### src/rtl/no_overflow_serial_subtractor_if.sv
// Operand/result handshake bundle for the serial saturating subtractor.
// The master side produces operands and consumes results; the slave is the subtractor.
interface no_overflow_serial_subtractor_if #(
    parameter int WIDTH = 32
);
    logic             in_valid;
    logic             in_ready;
    logic             in_signed;
    logic [WIDTH-1:0] A;
    logic [WIDTH-1:0] B;
    logic             out_valid;
    logic             out_ready;
    logic [WIDTH-1:0] result;
    logic             PO;
    logic             NO;

    modport master (
        output in_valid, in_signed, A, B, out_ready,
        input  in_ready, out_valid, result, PO, NO
    );

    modport slave (
        input  in_valid, in_signed, A, B, out_ready,
        output in_ready, out_valid, result, PO, NO
    );
endinterface

### src/rtl/no_overflow_serial_subtractor.sv
// Multi-cycle saturating subtractor: CHUNK bits per cycle, LSB first, borrow chained between slices.
// Define SAT_SUB_STICKY_EN to build the sticky overflow flags; otherwise they read constant 0.
module no_overflow_serial_subtractor #(
    parameter int WIDTH = 32,
    parameter int CHUNK = 8
) (
    input  logic clk,
    input  logic rst_n,
    input  logic flush,
    input  logic sticky_clr,
    output logic sticky_po,
    output logic sticky_no,
    no_overflow_serial_subtractor_if.slave bus
);
    localparam int N     = WIDTH / CHUNK;
    localparam int CNT_W = (N > 1) ? $clog2(N) : 1;
    localparam logic [CNT_W-1:0] LAST = CNT_W'(N - 1);

    generate
        if (CHUNK < 1 || WIDTH % CHUNK != 0) begin : g_bad_chunk
            $error("no_overflow_serial_subtractor: WIDTH must be a multiple of CHUNK");
        end
    endgenerate

    typedef enum logic [1:0] {IDLE, CALC, DONE} state_t;

    state_t           state_reg;
    logic [WIDTH-1:0] a_reg, b_reg, diff_reg, result_reg;
    logic             signed_reg, borrow_reg;
    logic [CNT_W-1:0] cnt_reg;
    logic             in_ready_reg, out_valid_reg, po_reg, no_reg;

    logic [CHUNK-1:0] slice_a, slice_b, slice_d;
    logic             slice_borrow;
    logic [WIDTH-1:0] raw_diff, sat_next;
    logic             last_slice, po_next, no_next;

    always_comb begin
        slice_a = a_reg[cnt_reg*CHUNK +: CHUNK];
        slice_b = b_reg[cnt_reg*CHUNK +: CHUNK];
        {slice_borrow, slice_d} = {1'b0, slice_a} - {1'b0, slice_b} - {{CHUNK{1'b0}}, borrow_reg};
        // Full difference including the slice being computed this cycle.
        raw_diff = diff_reg;
        raw_diff[cnt_reg*CHUNK +: CHUNK] = slice_d;
        last_slice = (cnt_reg == LAST);
        po_next = signed_reg & ~a_reg[WIDTH-1] & b_reg[WIDTH-1] & raw_diff[WIDTH-1];
        // Unsigned underflow is exactly the borrow out of the top slice.
        no_next = signed_reg ? (a_reg[WIDTH-1] & ~b_reg[WIDTH-1] & ~raw_diff[WIDTH-1])
                             : slice_borrow;
        if (po_next)
            sat_next = {1'b0, {(WIDTH-1){1'b1}}};
        else if (no_next)
            sat_next = signed_reg ? {1'b1, {(WIDTH-1){1'b0}}} : '0;
        else
            sat_next = raw_diff;
    end

    always_ff @(posedge clk or negedge rst_n) begin
        if (!rst_n) begin
            state_reg     <= IDLE;
            a_reg         <= '0;
            b_reg         <= '0;
            diff_reg      <= '0;
            result_reg    <= '0;
            signed_reg    <= 1'b0;
            borrow_reg    <= 1'b0;
            cnt_reg       <= '0;
            in_ready_reg  <= 1'b1;
            out_valid_reg <= 1'b0;
            po_reg        <= 1'b0;
            no_reg        <= 1'b0;
        end else if (flush) begin
            state_reg     <= IDLE;
            in_ready_reg  <= 1'b1;
            out_valid_reg <= 1'b0;
        end else begin
            case (state_reg)
                IDLE: begin
                    if (bus.in_valid) begin
                        a_reg        <= bus.A;
                        b_reg        <= bus.B;
                        signed_reg   <= bus.in_signed;
                        diff_reg     <= '0;
                        cnt_reg      <= '0;
                        borrow_reg   <= 1'b0;
                        in_ready_reg <= 1'b0;
                        state_reg    <= CALC;
                    end
                end
                CALC: begin
                    diff_reg   <= raw_diff;
                    borrow_reg <= slice_borrow;
                    cnt_reg    <= cnt_reg + CNT_W'(1);
                    if (last_slice) begin
                        result_reg    <= sat_next;
                        po_reg        <= po_next;
                        no_reg        <= no_next;
                        out_valid_reg <= 1'b1;
                        state_reg     <= DONE;
                    end
                end
                DONE: begin
                    if (bus.out_ready) begin
                        out_valid_reg <= 1'b0;
                        in_ready_reg  <= 1'b1;
                        state_reg     <= IDLE;
                    end
                end
                default: begin
                    state_reg     <= IDLE;
                    in_ready_reg  <= 1'b1;
                    out_valid_reg <= 1'b0;
                end
            endcase
        end
    end

    assign bus.in_ready  = in_ready_reg;
    assign bus.out_valid = out_valid_reg;
    assign bus.result    = result_reg;
    assign bus.PO        = po_reg;
    assign bus.NO        = no_reg;

`ifdef SAT_SUB_STICKY_EN
    logic sticky_po_reg, sticky_no_reg, finish_op;

    // Flags latch on the same edge that enters DONE; a set beats a same-cycle clear.
    assign finish_op = (state_reg == CALC) && last_slice && !flush;

    always_ff @(posedge clk or negedge rst_n) begin
        if (!rst_n) begin
            sticky_po_reg <= 1'b0;
            sticky_no_reg <= 1'b0;
        end else begin
            sticky_po_reg <= (sticky_po_reg & ~sticky_clr) | (finish_op & po_next);
            sticky_no_reg <= (sticky_no_reg & ~sticky_clr) | (finish_op & no_next);
        end
    end

    assign sticky_po = sticky_po_reg;
    assign sticky_no = sticky_no_reg;
`else
    logic unused_sticky_clr;
    assign unused_sticky_clr = sticky_clr;
    assign sticky_po = 1'b0;
    assign sticky_no = 1'b0;
`endif
endmodule

### src/flat_wrapper.sv
// flat-port wrapper written by rule: the top's interface ports become plain ports
module no_overflow_serial_subtractor_flat 
#(
    parameter int WIDTH = 32,
    parameter int CHUNK = 8
)
  (clk, rst_n, flush, sticky_clr, sticky_po, sticky_no, bus_in_valid, bus_in_signed, bus_A, bus_B, bus_out_ready, bus_in_ready, bus_out_valid, bus_result, bus_PO, bus_NO);
  no_overflow_serial_subtractor_if #(.WIDTH(WIDTH)) bus_i ();
  input  logic clk;
  input  logic rst_n;
  input  logic flush;
  input  logic sticky_clr;
  output logic sticky_po;
  output logic sticky_no;
  input wire logic [$bits(bus_i.in_valid)-1:0] bus_in_valid;
  input wire logic [$bits(bus_i.in_signed)-1:0] bus_in_signed;
  input wire logic [$bits(bus_i.A)-1:0] bus_A;
  input wire logic [$bits(bus_i.B)-1:0] bus_B;
  input wire logic [$bits(bus_i.out_ready)-1:0] bus_out_ready;
  output wire logic [$bits(bus_i.in_ready)-1:0] bus_in_ready;
  output wire logic [$bits(bus_i.out_valid)-1:0] bus_out_valid;
  output wire logic [$bits(bus_i.result)-1:0] bus_result;
  output wire logic [$bits(bus_i.PO)-1:0] bus_PO;
  output wire logic [$bits(bus_i.NO)-1:0] bus_NO;
  assign bus_i.in_valid = bus_in_valid;
  assign bus_i.in_signed = bus_in_signed;
  assign bus_i.A = bus_A;
  assign bus_i.B = bus_B;
  assign bus_i.out_ready = bus_out_ready;
  assign bus_in_ready = bus_i.in_ready;
  assign bus_out_valid = bus_i.out_valid;
  assign bus_result = bus_i.result;
  assign bus_PO = bus_i.PO;
  assign bus_NO = bus_i.NO;
  no_overflow_serial_subtractor #(.WIDTH(WIDTH), .CHUNK(CHUNK)) u_core (.clk(clk), .rst_n(rst_n), .flush(flush), .sticky_clr(sticky_clr), .sticky_po(sticky_po), .sticky_no(sticky_no), .bus(bus_i));
endmodule
### config.mk
export PLATFORM = asap7
export DESIGN_NAME = no_overflow_serial_subtractor_flat
export DESIGN_NICKNAME = d
export VERILOG_FILES = /design/src/rtl/no_overflow_serial_subtractor_if.sv /design/src/rtl/no_overflow_serial_subtractor.sv /design/src/flat_wrapper.sv
export SDC_FILE = /design/constraint.sdc
export NUM_CORES = 1
export LEC_CHECK = 0
export BUFFER_PORTS_ARGS = -buffer_cell BUFx4_ASAP7_75t_R
export CORE_MARGIN = 1
export CORE_UTILIZATION = 40
export CORNER = WC
export DETAILED_ROUTE_END_ITERATION = 10
export GPL_ROUTABILITY_DRIVEN = 0
export PLACE_DENSITY = 0.72
export SKIP_LAST_GASP = 1
export SLEW_MARGIN = 20
export SYNTH_ARGS = -nofsm -noshare
export SYNTH_HDL_FRONTEND = slang
export SYNTH_SLANG_ARGS = --single-unit
### constraint.sdc
# times in ps, capacitances in fF
create_clock -name clk -period 1440 [get_ports clk]
set_input_delay 72 -clock clk [delete_from_list [all_inputs] [get_ports clk]]
set_output_delay 72 -clock clk [all_outputs]
set_load 1 [all_outputs]
### asap7_excerpts/config.mk
# Some lines of asap7/config.mk
# A value set with ?= is a default, which the design's own settings replace.
export DONT_USE_CELLS          = *x1p*_ASAP7* *xp*_ASAP7*
export DONT_USE_CELLS          += SDF* ICG*
export MIN_ROUTING_LAYER       ?= M2
export MIN_CLK_ROUTING_LAYER   ?= M4
export MAX_ROUTING_LAYER       ?= M7
### asap7_excerpts/tech.lef
# Some lines of asap7/lef/asap7_tech_1x_201209.lef
LAYER M2
  TYPE ROUTING ;
  DIRECTION HORIZONTAL ;
  WIDTH 0.018 ;
  PITCH 0.045 0.036 ;
END M2
LAYER M3
  TYPE ROUTING ;
  DIRECTION VERTICAL ;
  PITCH 0.036 ;
  WIDTH 0.018 ;
END M3
LAYER M4
  TYPE ROUTING ;
  DIRECTION HORIZONTAL ;
  PITCH 0.048 ;
  WIDTH 0.024 ;
END M4
LAYER M5
  TYPE ROUTING ;
  DIRECTION VERTICAL ;
  PITCH 0.048 ;
  WIDTH 0.024 ;
END M5
LAYER M6
  TYPE ROUTING ;
  DIRECTION HORIZONTAL ;
  PITCH 0.064 ;
  WIDTH 0.032 ;
END M6
LAYER M7
  TYPE ROUTING ;
  DIRECTION VERTICAL ;
  PITCH 0.064 ;
  WIDTH 0.032 ;
  TYPE ROUTING ;
  DIRECTION VERTICAL ;
END M7
# Some lines of asap7/lef/asap7sc7p5t_28_R_1x_220121a.lef
SITE asap7sc7p5t
  CLASS CORE ;
  SIZE 0.054 BY 0.270 ;
END asap7sc7p5t
### asap7_excerpts/setRC.tcl
# Some lines of asap7/setRC.tcl
# kohm/um and fF/um, for estimates until the routed wires are extracted.
set_layer_rc -layer M2 -resistance 4.62311E-02 -capacitance 1.84542E-01
set_layer_rc -layer M3 -resistance 3.63251E-02 -capacitance 1.53955E-01
set_layer_rc -layer M4 -resistance 2.03083E-02 -capacitance 1.89434E-01
set_layer_rc -layer M5 -resistance 1.93005E-02 -capacitance 1.71593E-01
set_layer_rc -layer M6 -resistance 1.18619E-02 -capacitance 1.76146E-01
set_layer_rc -layer M7 -resistance 1.25311E-02 -capacitance 1.47030E-01
set_wire_rc -signal -resistance 3.23151E-02 -capacitance 1.73323E-01
set_wire_rc -clock -resistance 5.13971E-02 -capacitance 1.44549E-01
### asap7_excerpts/cells.lib
/* An excerpt, not the whole library; the values are those that the flow read. Cells: for some kinds
   of gate, the type with the most total area after synthesis of run 1. It also covers part of the
   worst setup path after layout of run 1. Some of that path's arcs have their delay table, with
   only the index points near the path's slews and loads. Of an arc's conditions, only those that
   set its delay on the path are kept. All files have the units and conditions of the first. Other
   cells, attributes and tables are omitted. */
/* asap7/lib/NLDM/asap7sc7p5t_AO_RVT_SS_nldm_211120.lib.gz */
library (asap7sc7p5t_AO_RVT_SS_nldm_211120) {
  delay_model : table_lookup;
  capacitive_load_unit (1,ff);
  leakage_power_unit : "1pW";
  time_unit : "1ps";
  voltage_unit : "1V";
  nom_temperature : 100;
  nom_voltage : 0.63;
  operating_conditions (PVT_0P63V_100C) {
    process : 1;
    temperature : 100;
    voltage : 0.63;
  }
  lu_table_template (delay_template_7x7_x1) {
    variable_1 : input_net_transition;
    variable_2 : total_output_net_capacitance;
  }
  cell (AO21x1_ASAP7_75t_R) {
    area : 0.08748;
    leakage_power () {
      value : 1595.57;
    }
    pin (Y) {
      direction : output;
      function : "(A1 * A2) + (B)";
      max_capacitance : 46.08;
    }
    pin (A1) {
      direction : input;
      capacitance : 0.514506;
    }
    pin (A2) {
      direction : input;
      capacitance : 0.528252;
    }
    pin (B) {
      direction : input;
      capacitance : 0.529141;
    }
  }
  cell (AO32x1_ASAP7_75t_R) {
    area : 0.11664;
    pin (Y) {
      direction : output;
      function : "(A1 * A2 * A3) + (B1 * B2)";
      max_capacitance : 46.08;
      timing () {
        related_pin : "A1";
        timing_sense : positive_unate;
        timing_type : combinational;
        when : "(A2 * A3 * !B1 * !B2)";
        cell_rise (delay_template_7x7_x1) {
          index_1 ("160, 320");
          index_2 ("0.72, 1.44, 2.88");
          values ( \
            "64.8113, 70.7912, 81.1771", \
            "81.7001, 88.2017, 98.7896" \
          );
        }
      }
    }
    pin (A1) {
      direction : input;
      capacitance : 0.466978;
    }
    pin (A2) {
      direction : input;
      capacitance : 0.382854;
    }
    pin (A3) {
      direction : input;
      capacitance : 0.431154;
    }
    pin (B1) {
      direction : input;
      capacitance : 0.415392;
    }
    pin (B2) {
      direction : input;
      capacitance : 0.373094;
    }
  }
}
/* asap7/lib/NLDM/asap7sc7p5t_OA_RVT_SS_nldm_211120.lib.gz */
library (asap7sc7p5t_OA_RVT_SS_nldm_211120) {
  lu_table_template (delay_template_7x7_x1) {
    variable_1 : input_net_transition;
    variable_2 : total_output_net_capacitance;
  }
  cell (OA21x2_ASAP7_75t_R) {
    area : 0.10206;
    pin (Y) {
      direction : output;
      function : "(A1 * B) + (A2 * B)";
      max_capacitance : 92.16;
      timing () {
        related_pin : "A1";
        timing_sense : positive_unate;
        timing_type : combinational;
        cell_rise (delay_template_7x7_x1) {
          index_1 ("5, 10, 20, 40");
          index_2 ("2.88, 5.76");
          values ( \
            "35.9995, 46.1266", \
            "37.5386, 47.669", \
            "40.9632, 51.1013", \
            "47.4843, 57.5448" \
          );
        }
      }
    }
    pin (A1) {
      direction : input;
      capacitance : 0.513005;
    }
    pin (A2) {
      direction : input;
      capacitance : 0.542924;
    }
    pin (B) {
      direction : input;
      capacitance : 0.531608;
    }
  }
}
/* asap7/lib/NLDM/asap7sc7p5t_SEQ_RVT_SS_nldm_220123.lib */
library (asap7sc7p5t_SEQ_RVT_SS_nldm_220123) {
  lu_table_template (delay_template_7x7) {
    variable_1 : input_net_transition;
    variable_2 : total_output_net_capacitance;
  }
  cell (DFFASRHQNx1_ASAP7_75t_R) {
    area : 0.37908;
    leakage_power () {
      value : 4004.39;
    }
    pin (QN) {
      direction : output;
      function : "IQN";
      max_capacitance : 46.08;
      timing () {
        related_pin : "CLK";
        timing_sense : non_unate;
        timing_type : rising_edge;
        cell_rise (delay_template_7x7) {
          index_1 ("20, 40, 80");
          index_2 ("5.76, 11.52, 23.04");
          values ( \
            "124.919, 163.711, 237.961", \
            "131.846, 170.7, 245.036", \
            "142.748, 181.592, 255.913" \
          );
        }
      }
    }
    pin (CLK) {
      direction : input;
      capacitance : 0.433982;
    }
    pin (D) {
      direction : input;
      capacitance : 0.527811;
    }
    pin (RESETN) {
      direction : input;
      capacitance : 0.704025;
    }
    pin (SETN) {
      direction : input;
      capacitance : 1.02641;
    }
    ff (IQN,IQNN) {
      clear : "!SETN";
      clocked_on : "CLK";
      next_state : "!D";
      preset : "!RESETN";
    }
  }
}
/* asap7/lib/NLDM/asap7sc7p5t_SIMPLE_RVT_SS_nldm_211120.lib.gz */
library (asap7sc7p5t_SIMPLE_RVT_SS_nldm_211120) {
  lu_table_template (delay_template_7x7_x1) {
    variable_1 : input_net_transition;
    variable_2 : total_output_net_capacitance;
  }
  cell (AND3x1_ASAP7_75t_R) {
    area : 0.08748;
    pin (Y) {
      direction : output;
      function : "(A * B * C)";
      max_capacitance : 46.08;
      timing () {
        related_pin : "C";
        timing_sense : positive_unate;
        timing_type : combinational;
        cell_rise (delay_template_7x7_x1) {
          index_1 ("20, 40, 80");
          index_2 ("0.72, 1.44, 2.88");
          values ( \
            "37.4584, 43.3285, 53.571", \
            "41.2338, 47.1267, 57.3482", \
            "47.3412, 53.3992, 63.8947" \
          );
        }
      }
    }
    pin (A) {
      direction : input;
      capacitance : 0.548668;
    }
    pin (B) {
      direction : input;
      capacitance : 0.511133;
    }
    pin (C) {
      direction : input;
      capacitance : 0.510343;
    }
  }
  cell (FAx1_ASAP7_75t_R) {
    area : 0.20412;
    pin (CON) {
      direction : output;
      function : "(!A * !B) + (!A * !CI) + (!B * !CI)";
      max_capacitance : 46.08;
      timing () {
        related_pin : "CI";
        timing_sense : negative_unate;
        timing_type : combinational;
        when : "(!A * B)";
        cell_rise (delay_template_7x7_x1) {
          index_1 ("20, 40");
          index_2 ("0.72, 1.44");
          values ( \
            "32.0129, 41.5366", \
            "38.159, 47.5405" \
          );
        }
      }
    }
    pin (SN) {
      direction : output;
      function : "(A * B * !CI) + (A * !B * CI) + (!A * B * CI) + (!A * !B * !CI)";
      max_capacitance : 46.08;
    }
    pin (A) {
      direction : input;
      capacitance : 1.68142;
    }
    pin (B) {
      direction : input;
      capacitance : 1.83977;
    }
    pin (CI) {
      direction : input;
      capacitance : 1.3961;
    }
  }
  cell (NOR2x1_ASAP7_75t_R) {
    area : 0.08748;
    leakage_power () {
      value : 1352.53;
    }
    pin (Y) {
      direction : output;
      function : "(!A * !B)";
      max_capacitance : 46.08;
    }
    pin (A) {
      direction : input;
      capacitance : 0.940205;
    }
    pin (B) {
      direction : input;
      capacitance : 0.955654;
    }
  }
  cell (OR2x2_ASAP7_75t_R) {
    area : 0.08748;
    pin (Y) {
      direction : output;
      function : "(A) + (B)";
      max_capacitance : 92.16;
      timing () {
        related_pin : "B";
        timing_sense : positive_unate;
        timing_type : combinational;
        cell_rise (delay_template_7x7_x1) {
          index_1 ("160, 320");
          index_2 ("1.44, 2.88");
          values ( \
            "63.1556, 69.0003", \
            "83.7985, 90.4049" \
          );
        }
      }
    }
    pin (A) {
      direction : input;
      capacitance : 0.473034;
    }
    pin (B) {
      direction : input;
      capacitance : 0.486821;
    }
  }
}
==> Cells and area after synthesis of run 1, for the excerpt's cell types <==
{ "synth_cell_usage": {"columns": ["lib_cell", "n", "area_um2"], "rows": [
  ["DFFASRHQNx1", 138, 52.313],
  ["AO21x1", 123, 10.760],
  ["NOR2x1", 70, 6.124],
  ["AO32x1", 32, 3.732],
  ["OA21x2", 19, 1.939],
  ["OR2x2", 19, 1.662],
  ["AND3x1", 6, 0.525],
  ["FAx1", 2, 0.408],
  ["other types (32)", 384, 37.733],
  ["all cells", 793, 115.197]
]} }

==> Slew, load and delay along the final worst setup path of run 1 <==
Loads are pin plus wire capacitance. Wire resistance can move a delay away from a plain table lookup.
{ "layout_launch": {"path_kind": "reg2reg", "launch_clock_arrival_ps": 124.2} }
{ "layout_path_arcs": {"columns": ["lib_cell", "pins", "edge_in_out", "input_wire_delay_ps", "in_slew_ps", "fanout", "load_cap_fF", "arc_delay_ps", "t_out_ps"], "rows": [
  ["DFFASRHQNx1", "CLK -> QN", "rise -> rise", 0.0, 23.1, 12, 10.15, 154.7, 278.9],
  ["BUFx3", "A -> Y", "rise -> rise", 1.5, 167.8, 48, 37.91, 122.7, 403.1],
  ["OR2x2", "B -> Y", "rise -> rise", 31.1, 225.4, 1, 1.19, 70.5, 504.7],
  ["OAI21x1", "B -> Y", "rise -> fall", 0.0, 23.4, 1, 1.18, 19.3, 524.1],
  ["AO21x1", "A2 -> Y", "fall -> fall", 0.2, 47.8, 1, 2.11, 48.1, 572.4],
  ["FAx1", "CI -> CON", "fall -> rise", 0.3, 32.0, 1, 0.67, 35.1, 607.7],
  ["INVx1", "A -> Y", "rise -> fall", 0.0, 54.9, 1, 1.70, 28.5, 636.3],
  ["FAx1", "A -> CON", "fall -> rise", 0.0, 30.5, 4, 2.69, 61.9, 698.2],
  ["AND2x2", "A -> Y", "rise -> rise", 0.2, 106.1, 1, 0.62, 44.9, 743.3],
  ["OA21x2", "A1 -> Y", "rise -> rise", 0.0, 15.4, 4, 3.54, 41.6, 784.9],
  ["OA222x2", "C2 -> Y", "rise -> rise", 0.3, 34.0, 2, 1.12, 55.0, 840.3],
  ["AND3x1", "C -> Y", "rise -> rise", 0.1, 22.6, 5, 2.70, 52.7, 893.1],
  ["OA211x2", "A1 -> Y", "rise -> rise", 0.1, 47.9, 32, 20.82, 115.0, 1008.3],
  ["AO32x1", "A1 -> Y", "rise -> rise", 6.4, 167.0, 1, 0.68, 65.2, 1079.9]
]} }
{ "layout_capture": {"arrival_time_ps": 1080.0, "required_time_ps": 1531.8, "setup_slack_ps": 451.8} }

==> impl_results.md, run 1 <==
- Status: finished, final reports clean
- Power density cells: 3840 nW/um2
- Total grt overflow: 0
- Crit path DAT: 1080 ps
- Crit. End Element: flip-flop
- Worst-path clk slew: 24 ps
- Adder-cell area share of the yosys netlist: 0.354%
- Worst hold-check path type: input pin to flip-flop
- Top-count cell post-synth: DFFASRHQNx1
- CTS H-tree depth: 4
- Simple-Gate Fraction of Synth Area: 14.5%
- Setup TNS: 0 ps
- Seq/Total Area, Yosys: 45.4%
- Reg area: 52.3 um2
- Fmax: 1.01 GHz
- Minimum clock period: 988 ps
- Post-DRT Antenna Nets: 0
- Crit-path max cell delay: 155 ps
- Skew-Pair Late Insertion Delay: 126 ps
- Post-CTS Hold Buffers: 72
- Max-slew violation count: 0
- Via/cell ratio: 6.83
- # DRC: 0
- Layout area overhead: 21.7%
- Yosys top cell area share: 45.4%
- Die W: 19.0 um
- Die ar.: 360 um2
- Setup Fix Bufs, Post-CTS: 0
- Main combinational cell family by area after synthesis: compound AO/OA/AOI/OAI gates
- Mean post-synth cell area: 0.145 um2
- Global-route wire length before repair: 3720 um
- Root Buffer: BUFx4
- Detailed Route Iter0 Violations: 181
- Lkg Pwr: 1310 nW
- Post-synth cell types: 40
- Multi-input gate area: 51.4 um2
- Worst-case clock buffer depth: 2
- VDD IR max: 0.00207 V
- Sequence of cells on the critical path: BUFx3, OR2x2, OAI21x1, AO21x1, FAx1, INVx1, FAx1, AND2x2, OA21x2, OA222x2, AND3x1, OA211x2, AO32x1
- # rows: 62
- Slew headroom: 19.0%
- Synth cell count leaders: DFFASRHQNx1, AO21x1, INVx1, NOR2x1, BUFx2
- Starting Density: 40.7%
- Worst slew pin tran: 259 ps
- CTS tree: done
- Xor/xnor share of the synthesized area: 1.11%
- CP dominant cell by count: FAx1
- Final wirelength: 2390 um
- RSZ-0062 raised after global routing: false
- CTS Sinks: 138
- Hold Worst Slack: 10.9 ps
- CP max stage cell: DFFASRHQNx1
- Predominant post-synthesis flop cell: DFFASRHQNx1
- Antenna diode count: 0
- CP max FO: 48
- Compound-gate portion of the synthesized area: 28.7%
- Vias: 8118
- CP required: 1532 ps
- FF-to-FF setup slack: 452 ps
- Filler instances: 1393
- Buffers on Ports: 105
- DP Worst Slack: 459 ps
- Share of cells above drive strength 1: 33.4%
- Crit start category: flip-flop
- Clock skew: 8.19 ps
- Fin nets: 1124
- Final HPWL from detailed placement: 1610 um
- Yosys warnings: 1
- GRT Util Overall: 8.05%
- Drt pass-1 iters: 4
- WS Path Type: flip-flop to flip-flop
- Final setup violation count: 0
- Fraction of registers with async set/reset: 100%
- # IOs: 109
- Final Hold Violating Endpoints: 0
- Crit share post-route: 68.6%
- Largest net degree at the start of global routing: 77
- Overall die height: 19.0 um
- Synth Cell Area: 115 um2
- Wire length per cell: 2.01 um
- CTS Buf Count: 17
- Area contributors post-synth: DFFASRHQNx1, AO21x1, NOR2x1
- Maxcap violations: 0
- Post-Syn Instances: 793
- Synth area leader: DFFASRHQNx1
- Vias in the first global route: 7423
- Total core area: 283 um2
- Final worst setup slack: 452 ps
- Yosys reg bits: 138
## cells by family (layout without fill, tap and decap cells)
logic type                 Yosys count  in the layout
and+or+nand+nor                    183            183
xor gates and xnor gates             8              8
other                                2            140
DFF                                138            138
buffers and inverters              179            312
AOI/OAI and AO/OA                  281            281
adders and majority gates            2              2
## final cells by class
class	instances	area share [%]
tap	124	2.58
tie	140	4.37
clock inverter	12	0.770
clock buffer	20	2.82
sequential	138	37.3
timing repair buffer	190	12.6
inverter	90	2.86
multi-input combinational	474	36.6
## routing by layer
layer	wire length (um)	global-route usage (%)
M3	1230	16.7
M7	0	0
M4	229	2.56
M6	0	0
M2	877	18.2
M5	59	1.86
## where the power goes
part	switching [W]	internal, W	total (W)
clock network	0.0000379	0.0000481	0.0000861
logic	0.000151	0.000160	0.000312
registers	0.0000188	0.000121	0.000141
total	0.000208	0.000329	0.000539
## worst paths after layout
kind / startpoint / to / depth (start not counted)
max: u_core.cnt_reg[0] / u_core.bus.result[17] / 13
min: bus_out_ready / u_core.state_reg[1] / 4
max reg2reg: u_core.cnt_reg[0] / u_core.bus.result[17] / 13
min reg2reg: u_core.bus.NO / u_core.bus.NO / 1
max in group asynchronous: rst_n / u_core.bus.in_ready / 5
min in group asynchronous: rst_n / u_core.diff_reg[16] / 4
## cell usage in the layout (no fill, tap or decap), types with 12 or more instances in the layout
| cell | instances |
|---|---|
| AND2x2 | 31 |
| AO211x2 | 23 |
| AO21x1 | 123 |
| AO22x1 | 34 |
| AO32x1 | 32 |
| AOI211x1 | 12 |
| BUFx10 | 19 |
| BUFx2 | 76 |
| BUFx4 | 105 |
| DFFASRHQNx1 | 138 |
| INVx1 | 88 |
| NAND2x1 | 31 |
| NOR2x1 | 70 |
| OA211x2 | 26 |
| OA21x2 | 19 |
| OR2x2 | 19 |
| TIEHIx1 | 138 |
## metrics by stage
step | area, um2 | std cells | total power (W) | utilization (%)
5_1_grt | 140 | 1188 | 0.000561 | 49.6
3_5_place_dp | 129 | 1080 | 0.000450 | 45.6
6_report | 140 | 1188 | 0.000539 | 49.6
4_1_cts | 139 | 1184 | 0.000539 | 49.2
2_1_floorplan | 121 | 931 | 0.000410 | -
3_3_place_gp | 129 | 1080 | 0.000447 | 45.6
## critical path, delay by kind of cell (launching register included)
family,cells,cell delay [ps]
flops,1,155
compound gates,6,344
simple gates,3,168
fa+ha+maj,2,97
buf+inv,2,151
No activity file was read; power rests on OpenSTA's default activity.
==> run 2: changes to the inputs <==
clock period = 980 ps   (was 1440 ps; I/O delays follow)
==> impl_results.md, run 2 (synthesis results as in run 1) <==
- Skew-Pair Late Insertion Delay: 126 ps (about the same)
- Crit share post-route: 88.6% (+20 points)
- Leading cell type in the layout, fill and taps excluded: BUFx2
- Root Buffer: BUFx4
- Crit start category: flip-flop
- Total grt overflow: 0 (unchanged)
- Final wirelength: 2360 um (-1.2%)
- Setup Fix Bufs, Post-CTS: 0 (unchanged)
- GRT Util Overall: 8.17% (+0.13 points)
- FF-to-FF setup slack: 111 ps (-340 ps)
- Power density cells: 5550 nW/um2 (+44%)
- # rows: 62 (unchanged)
- CTS Buf Count: 17 (unchanged)
- Antenna diode count: 0 (unchanged)
- VDD IR max: 0.00260 V (+26%)
- Layout area overhead: 26.5%
- Layout Cells excl Fill: 1258 (+5.9%)
- Wire length per cell: 1.88 um (-6.7%)
- # DRC: 0 (unchanged)
- CTS Sinks: 138 (unchanged)
- CTS H-tree depth: 4 (unchanged)
- Most frequent cells in the layout: BUFx2, DFFASRHQNx1, TIEHIx1, AO21x1, BUFx4
- Fin util: 51.5% (+2.0 points)
- Worst slew pin tran: 254 ps (-4.98 ps)
- Clock skew: 8.76 ps (+0.562 ps)
- Internal power component: 0.000503 W (+53%)
- Worst-path clk slew: 22 ps (about the same)
- Sequence of cells on the critical path: INVx3, BUFx2, AOI211x1, OA211x2, OR5x1, OA211x2, OR5x1, OR2x2, OA211x2, AO32x1
- Worst-case clock buffer depth: 2 (unchanged)
- Largest net degree at the start of global routing: 82 (+6.5%)
- CP dominant cell by count: OA211x2
- WS Path Type: flip-flop to flip-flop
- Reg power frac: 25.3% (-0.8 points)
- CP max FO: 32 (-33%)
- Via/cell ratio: 6.64 (-2.8%)
- # IOs: 109 (unchanged)
- RSZ-0062 raised after global routing: false
- Total chip power: 0.000809 W (+50%)
- Minimum clock period: 869 ps (-120 ps)
- CTS tree: done
- Worst hold-check path type: input pin to asynchronous set/reset pin
- Maxcap violations: 0 (unchanged)
- Post-CTS Hold Buffers: 141 (+96%)
- Final Hold Violating Endpoints: 0 (unchanged)
- RR Endpoint: u_core.bus.result[29]
- Drt pass-1 iters: 3 (-1)
- Status: finished, final reports clean
- CP startpoint: u_core.cnt_reg[0]
- CP max stage cell: DFFASRHQNx1
- Final setup violation count: 0 (unchanged)
- Final HPWL from detailed placement: 1600 um (-0.32%)
- Share of cells above drive strength 1: 37.5% (+4.1 points)
- Post-DRT Antenna Nets: 0 (unchanged)
- Clk pwr share: 17.1% (+1.1 points)
- Global-route wire length before repair: 3840 um (+3.3%)
- Lkg Pwr: 1380 nW (+5.5%)
- Inst Count DP: 1083 (+0.28%)
- Switching share of power: 37.7% (-0.90 points)
- Overall die height: 19.0 um (unchanged)
- Starting Density: 40.7% (unchanged)
- Crit path buf inv count: 2 (unchanged)
- Psw: 0.000305 W (+47%)
- Fin nets: 1194 (+6.2%)
- M2 WL: 860 um (-1.9%)
- Vias in the first global route: 7876 (+6.1%)
- Max-slew violation count: 0 (unchanged)
- CP required: 1092 ps (-440 ps)
- DR WL M4: 216 um (-5.7%)
- Buffers on Ports: 105 (unchanged)
- Crit path DAT: 980 ps (-100 ps)
- Detailed Route Iter0 Violations: 334 (+85%)
- Crit. End Element: flip-flop
- Combinational share of power: 57.6% (-0.3 points)
- Top sig layer: M5
- Slew headroom: 20.5% (+1.6 points)
- Die W: 19.0 um (unchanged)
- Critical R2R Launch: u_core.cnt_reg[0]
- Fmax: 1.15 GHz (+14%)
- Crit-path max cell delay: 115 ps (-39 ps)
- Total core area: 283 um2 (unchanged)
- Vias: 8353 (+2.9%)
- Family with the most delay on the worst path: compound AO/OA/AOI/OAI gates
- FF-to-FF path depth: 10 (-3)
- Die ar.: 360 um2 (unchanged)
- Setup TNS: 0 ps (unchanged)
- DR WL M3: 1220 um (-0.41%)
==> run 2: how the worst max path moves through the flow <==
stage	endpoint	cells past startpoint
CTS	u_core.bus.result[29]	10
global placement	u_core.bus.result[29]	10
detailed placement	u_core.bus.result[29]	10
floorplan	u_core.bus.result[0]	18
finish	u_core.bus.result[29]	10
global route	u_core.bus.result[9]	14
==> run 2: worst register-to-register path: stages (launching register included) <==
cell and delay (ps):
DFFASRHQNx1 115, INVx3 71, BUFx2 83, AOI211x1 51, OA211x2 78, OR5x1 93, OA211x2 56, OR5x1 86
OR2x2 43, OA211x2 107, AO32x1 72
==> run 2: power by group through the flow <==
stage	logic (W)	registers, W	clock network [W]
global route	0.000489	0.000207	0.000144
CTS	0.000464	0.000205	0.000139
floorplan	0.000398	0.000203	0
detailed placement	0.000455	0.000207	0
global placement	0.000451	0.000207	0
finish	0.000466	0.000205	0.000138
==> run 2: per-layer routing <==
metal | track usage (%) | up-vias
M4 | 2.47 | 78
M6 | 0 | 0
M3 | 17.0 | 460
M2 | 18.2 | 4600
M1 | - | 3215
M5 | 2.21 | 0
M7 | 0 | -
==> run 2: layout make-up <==
type	count	area [um2]
Tap cell	124	3.62
Tie cell	140	6.12
Clock inverter	6	0.539
Inverter	90	4.01
Multi-Input combinational cell	474	51.4
Timing Repair Buffer	260	22.7
Sequential cell	138	52.3
Fill cell	1396	137
Clock buffer	26	5.09
==> run 2: stage by stage <==
step           cell area [um2]  hold slack (ps)  setup slack [ps]
6_report                   146             6.46               111
2_1_floorplan              121             6.16              85.6
4_1_cts                    145             3.60               114
3_5_place_dp               129             76.0               122
5_1_grt                    146            0.677              85.3
3_3_place_gp               129             79.6               126
==> run 3: changes to the inputs <==
RECOVER_POWER = 25   (was unset)
==> impl_results.md, run 3 (synthesis results as in run 1) <==
- Buffers on Ports: 105 (unchanged)
- Leading cell type in the layout, fill and taps excluded: BUFx2
- Inst Count DP: 1083 (unchanged)
- CP required: 1092 ps (about the same)
- VDD IR max: 0.00260 V (about the same)
- Sequence of cells on the critical path: INVx3, BUFx2, AOI211x1, OA211x2, OR5x1, OA211x2, OR5x1, OR2x2, OA211x2, AO32x1
- Worst slew pin tran: 484 ps (+230 ps)
- Wire length per cell: 1.88 um (about the same)
- # DRC: 0 (unchanged)
- CTS H-tree depth: 4 (unchanged)
- Filler instances: 1399 (+0.21%)
- Status: finished, violations left
- Worst-case clock buffer depth: 2 (unchanged)
- Multi-input gate area: 51.4 um2 (unchanged)
- WS Path Type: flip-flop to flip-flop
- Crit start category: flip-flop
- Violated checks: max-slew violations
- Worst hold-check path type: input pin to flip-flop
- Global-route wire length before repair: 3840 um (unchanged)
- FF-to-FF setup slack: 112 ps (about the same)
- Final wirelength: 2360 um (about the same)
- Fin nets: 1194 (unchanged)
- Drt pass-1 iters: 3 (unchanged)
- Skew-Pair Late Insertion Delay: 126 ps (about the same)
- Final Hold Violating Endpoints: 0 (unchanged)
- Root Buffer: BUFx4
- Fmax: 1.15 GHz (about the same)
- Crit path DAT: 980 ps (about the same)
- RR Endpoint: u_core.bus.result[29]
- Antenna diode count: 0 (unchanged)
- Total chip power: 0.000809 W (about the same)
- CP max stage cell: DFFASRHQNx1
- Hold endpoint: u_core.bus.out_valid
- Die ar.: 360 um2 (unchanged)
- Clock skew: 8.76 ps (-0.0000400 ps)
- Overall die height: 19.0 um (unchanged)
- Minimum clock period: 868 ps (-0.338 ps)
- Cells on Worst Hold Path: 4
- Power density cells: 5560 nW/um2 (+0.14%)
- CTS Sinks: 138 (unchanged)
- Share of cells above drive strength 1: 37.5% (unchanged)
- Lkg Pwr: 1380 nW (-0.39%)
- CP max FO: 32 (unchanged)
- Crit-path max cell delay: 115 ps (about the same)
- Layout Cells excl Fill: 1258 (unchanged)
- Vias: 8348 (-0.060%)
- Maxcap violations: 0 (unchanged)
- RSZ-0062 raised after global routing: false
- CTS Buf Count: 17 (unchanged)
- # rows: 62 (unchanged)
- Post-DRT Antenna Nets: 0 (unchanged)
- Final setup violation count: 0 (unchanged)
- FF-to-FF path depth: 10 (unchanged)
- CP dominant cell by count: OA211x2
- CTS tree: done
- Detailed Route Iter0 Violations: 334 (unchanged)
- Crit share post-route: 88.6% (about the same)
- Total core area: 283 um2 (unchanged)
- Layout area overhead: 26.3%
- GRT Util Overall: 8.17% (unchanged)
- Largest net degree at the start of global routing: 82 (unchanged)
- Max-slew violation count: 140 (+140)
- Die W: 19.0 um (unchanged)
- Vias in the first global route: 7876 (unchanged)
- Crit. End Element: flip-flop
- Slew headroom: -51.4% (-72 points)
- Setup TNS: 0 ps (unchanged)
- Reg area: 52.3 um2 (unchanged)
- Starting Density: 40.7% (unchanged)
- Via/cell ratio: 6.64 (about the same)
- Critical R2R Launch: u_core.cnt_reg[0]
- Total grt overflow: 0 (unchanged)
- Worst-path clk slew: 23 ps (about the same)
- Final HPWL from detailed placement: 1600 um (unchanged)
- Most frequent cells in the layout: BUFx2, DFFASRHQNx1, TIEHIx1, AO21x1, BUFx4
- # IOs: 109 (unchanged)
- Hold path start: flush
-- run 3: cell count changes in the layout (fill, tap and decap cells not counted) --
cell    change
BUFx2       +3
BUFx5       -1
BUFx6f      -1
BUFx8       -1
-- run 3: repair_timing --
item	in CTS	in global routing
hold buffers	141	0
setup buffers	0	0
hold endpoints to repair	138	0
-- run 3: how the worst max path moves through the flow --
stage          slack, ps         startpoint               endpoint  cells past startpoint
2_1_floorplan         86  u_core.cnt_reg[0]   u_core.bus.result[0]                     18
3_3_place_gp         126  u_core.cnt_reg[0]  u_core.bus.result[29]                     10
3_5_place_dp         122  u_core.cnt_reg[0]  u_core.bus.result[29]                     10
4_1_cts              114  u_core.cnt_reg[0]  u_core.bus.result[29]                     10
5_1_grt               85  u_core.cnt_reg[0]   u_core.bus.result[9]                     14
6_report             112  u_core.cnt_reg[0]  u_core.bus.result[29]                     10
-- run 3: worst max-delay path: cells and delay by family (launching register included) --
family	cells	cell delay, ps
DFF	1	115
buffers and inverters	2	151
and+or+nand+nor	3	221
AOI/OAI and AO/OA	5	360
-- run 3: metal layers --
layer | wire [um] | up-vias | track usage [%]
M7 | 0 | - | 0
M6 | 0 | 0 | 0
M5 | 65 | 0 | 2.21
M4 | 217 | 78 | 2.47
M3 | 1220 | 462 | 17.0
M2 | 858 | 4593 | 18.2
M1 | - | 3215 | -
-- run 3: power breakdown --
part / switching (W) / internal (W)
sequential: 0.0000260 / 0.000179
clock: 0.0000521 / 0.0000861
combinational: 0.000227 / 0.000238
-- run 3: per-stage QoR --
| step | worst slack [ps] | hold WS, ps | area (um2) | utilization (%) |
|---|---|---|---|---|
| floorplan | 85.6 | 6.16 | 121 | - |
| global placement | 126 | 79.6 | 129 | 45.7 |
| detailed placement | 122 | 76.0 | 129 | 45.7 |
| CTS | 114 | 3.60 | 145 | 51.4 |
| global route | 85.3 | 0.677 | 146 | 51.4 |
| finish | 112 | 9.07 | 146 | 51.4 |
-- run 3: final cells by class --
type                    count  area share [%]
multi-input cells         474            35.3
well taps                 124            2.48
clock buffers              26            3.50
clock inverters             6           0.371
flip-flops and latches    138            35.9
tie cells                 140            4.21
inverters                  90            2.76
repair buffers            260            15.4
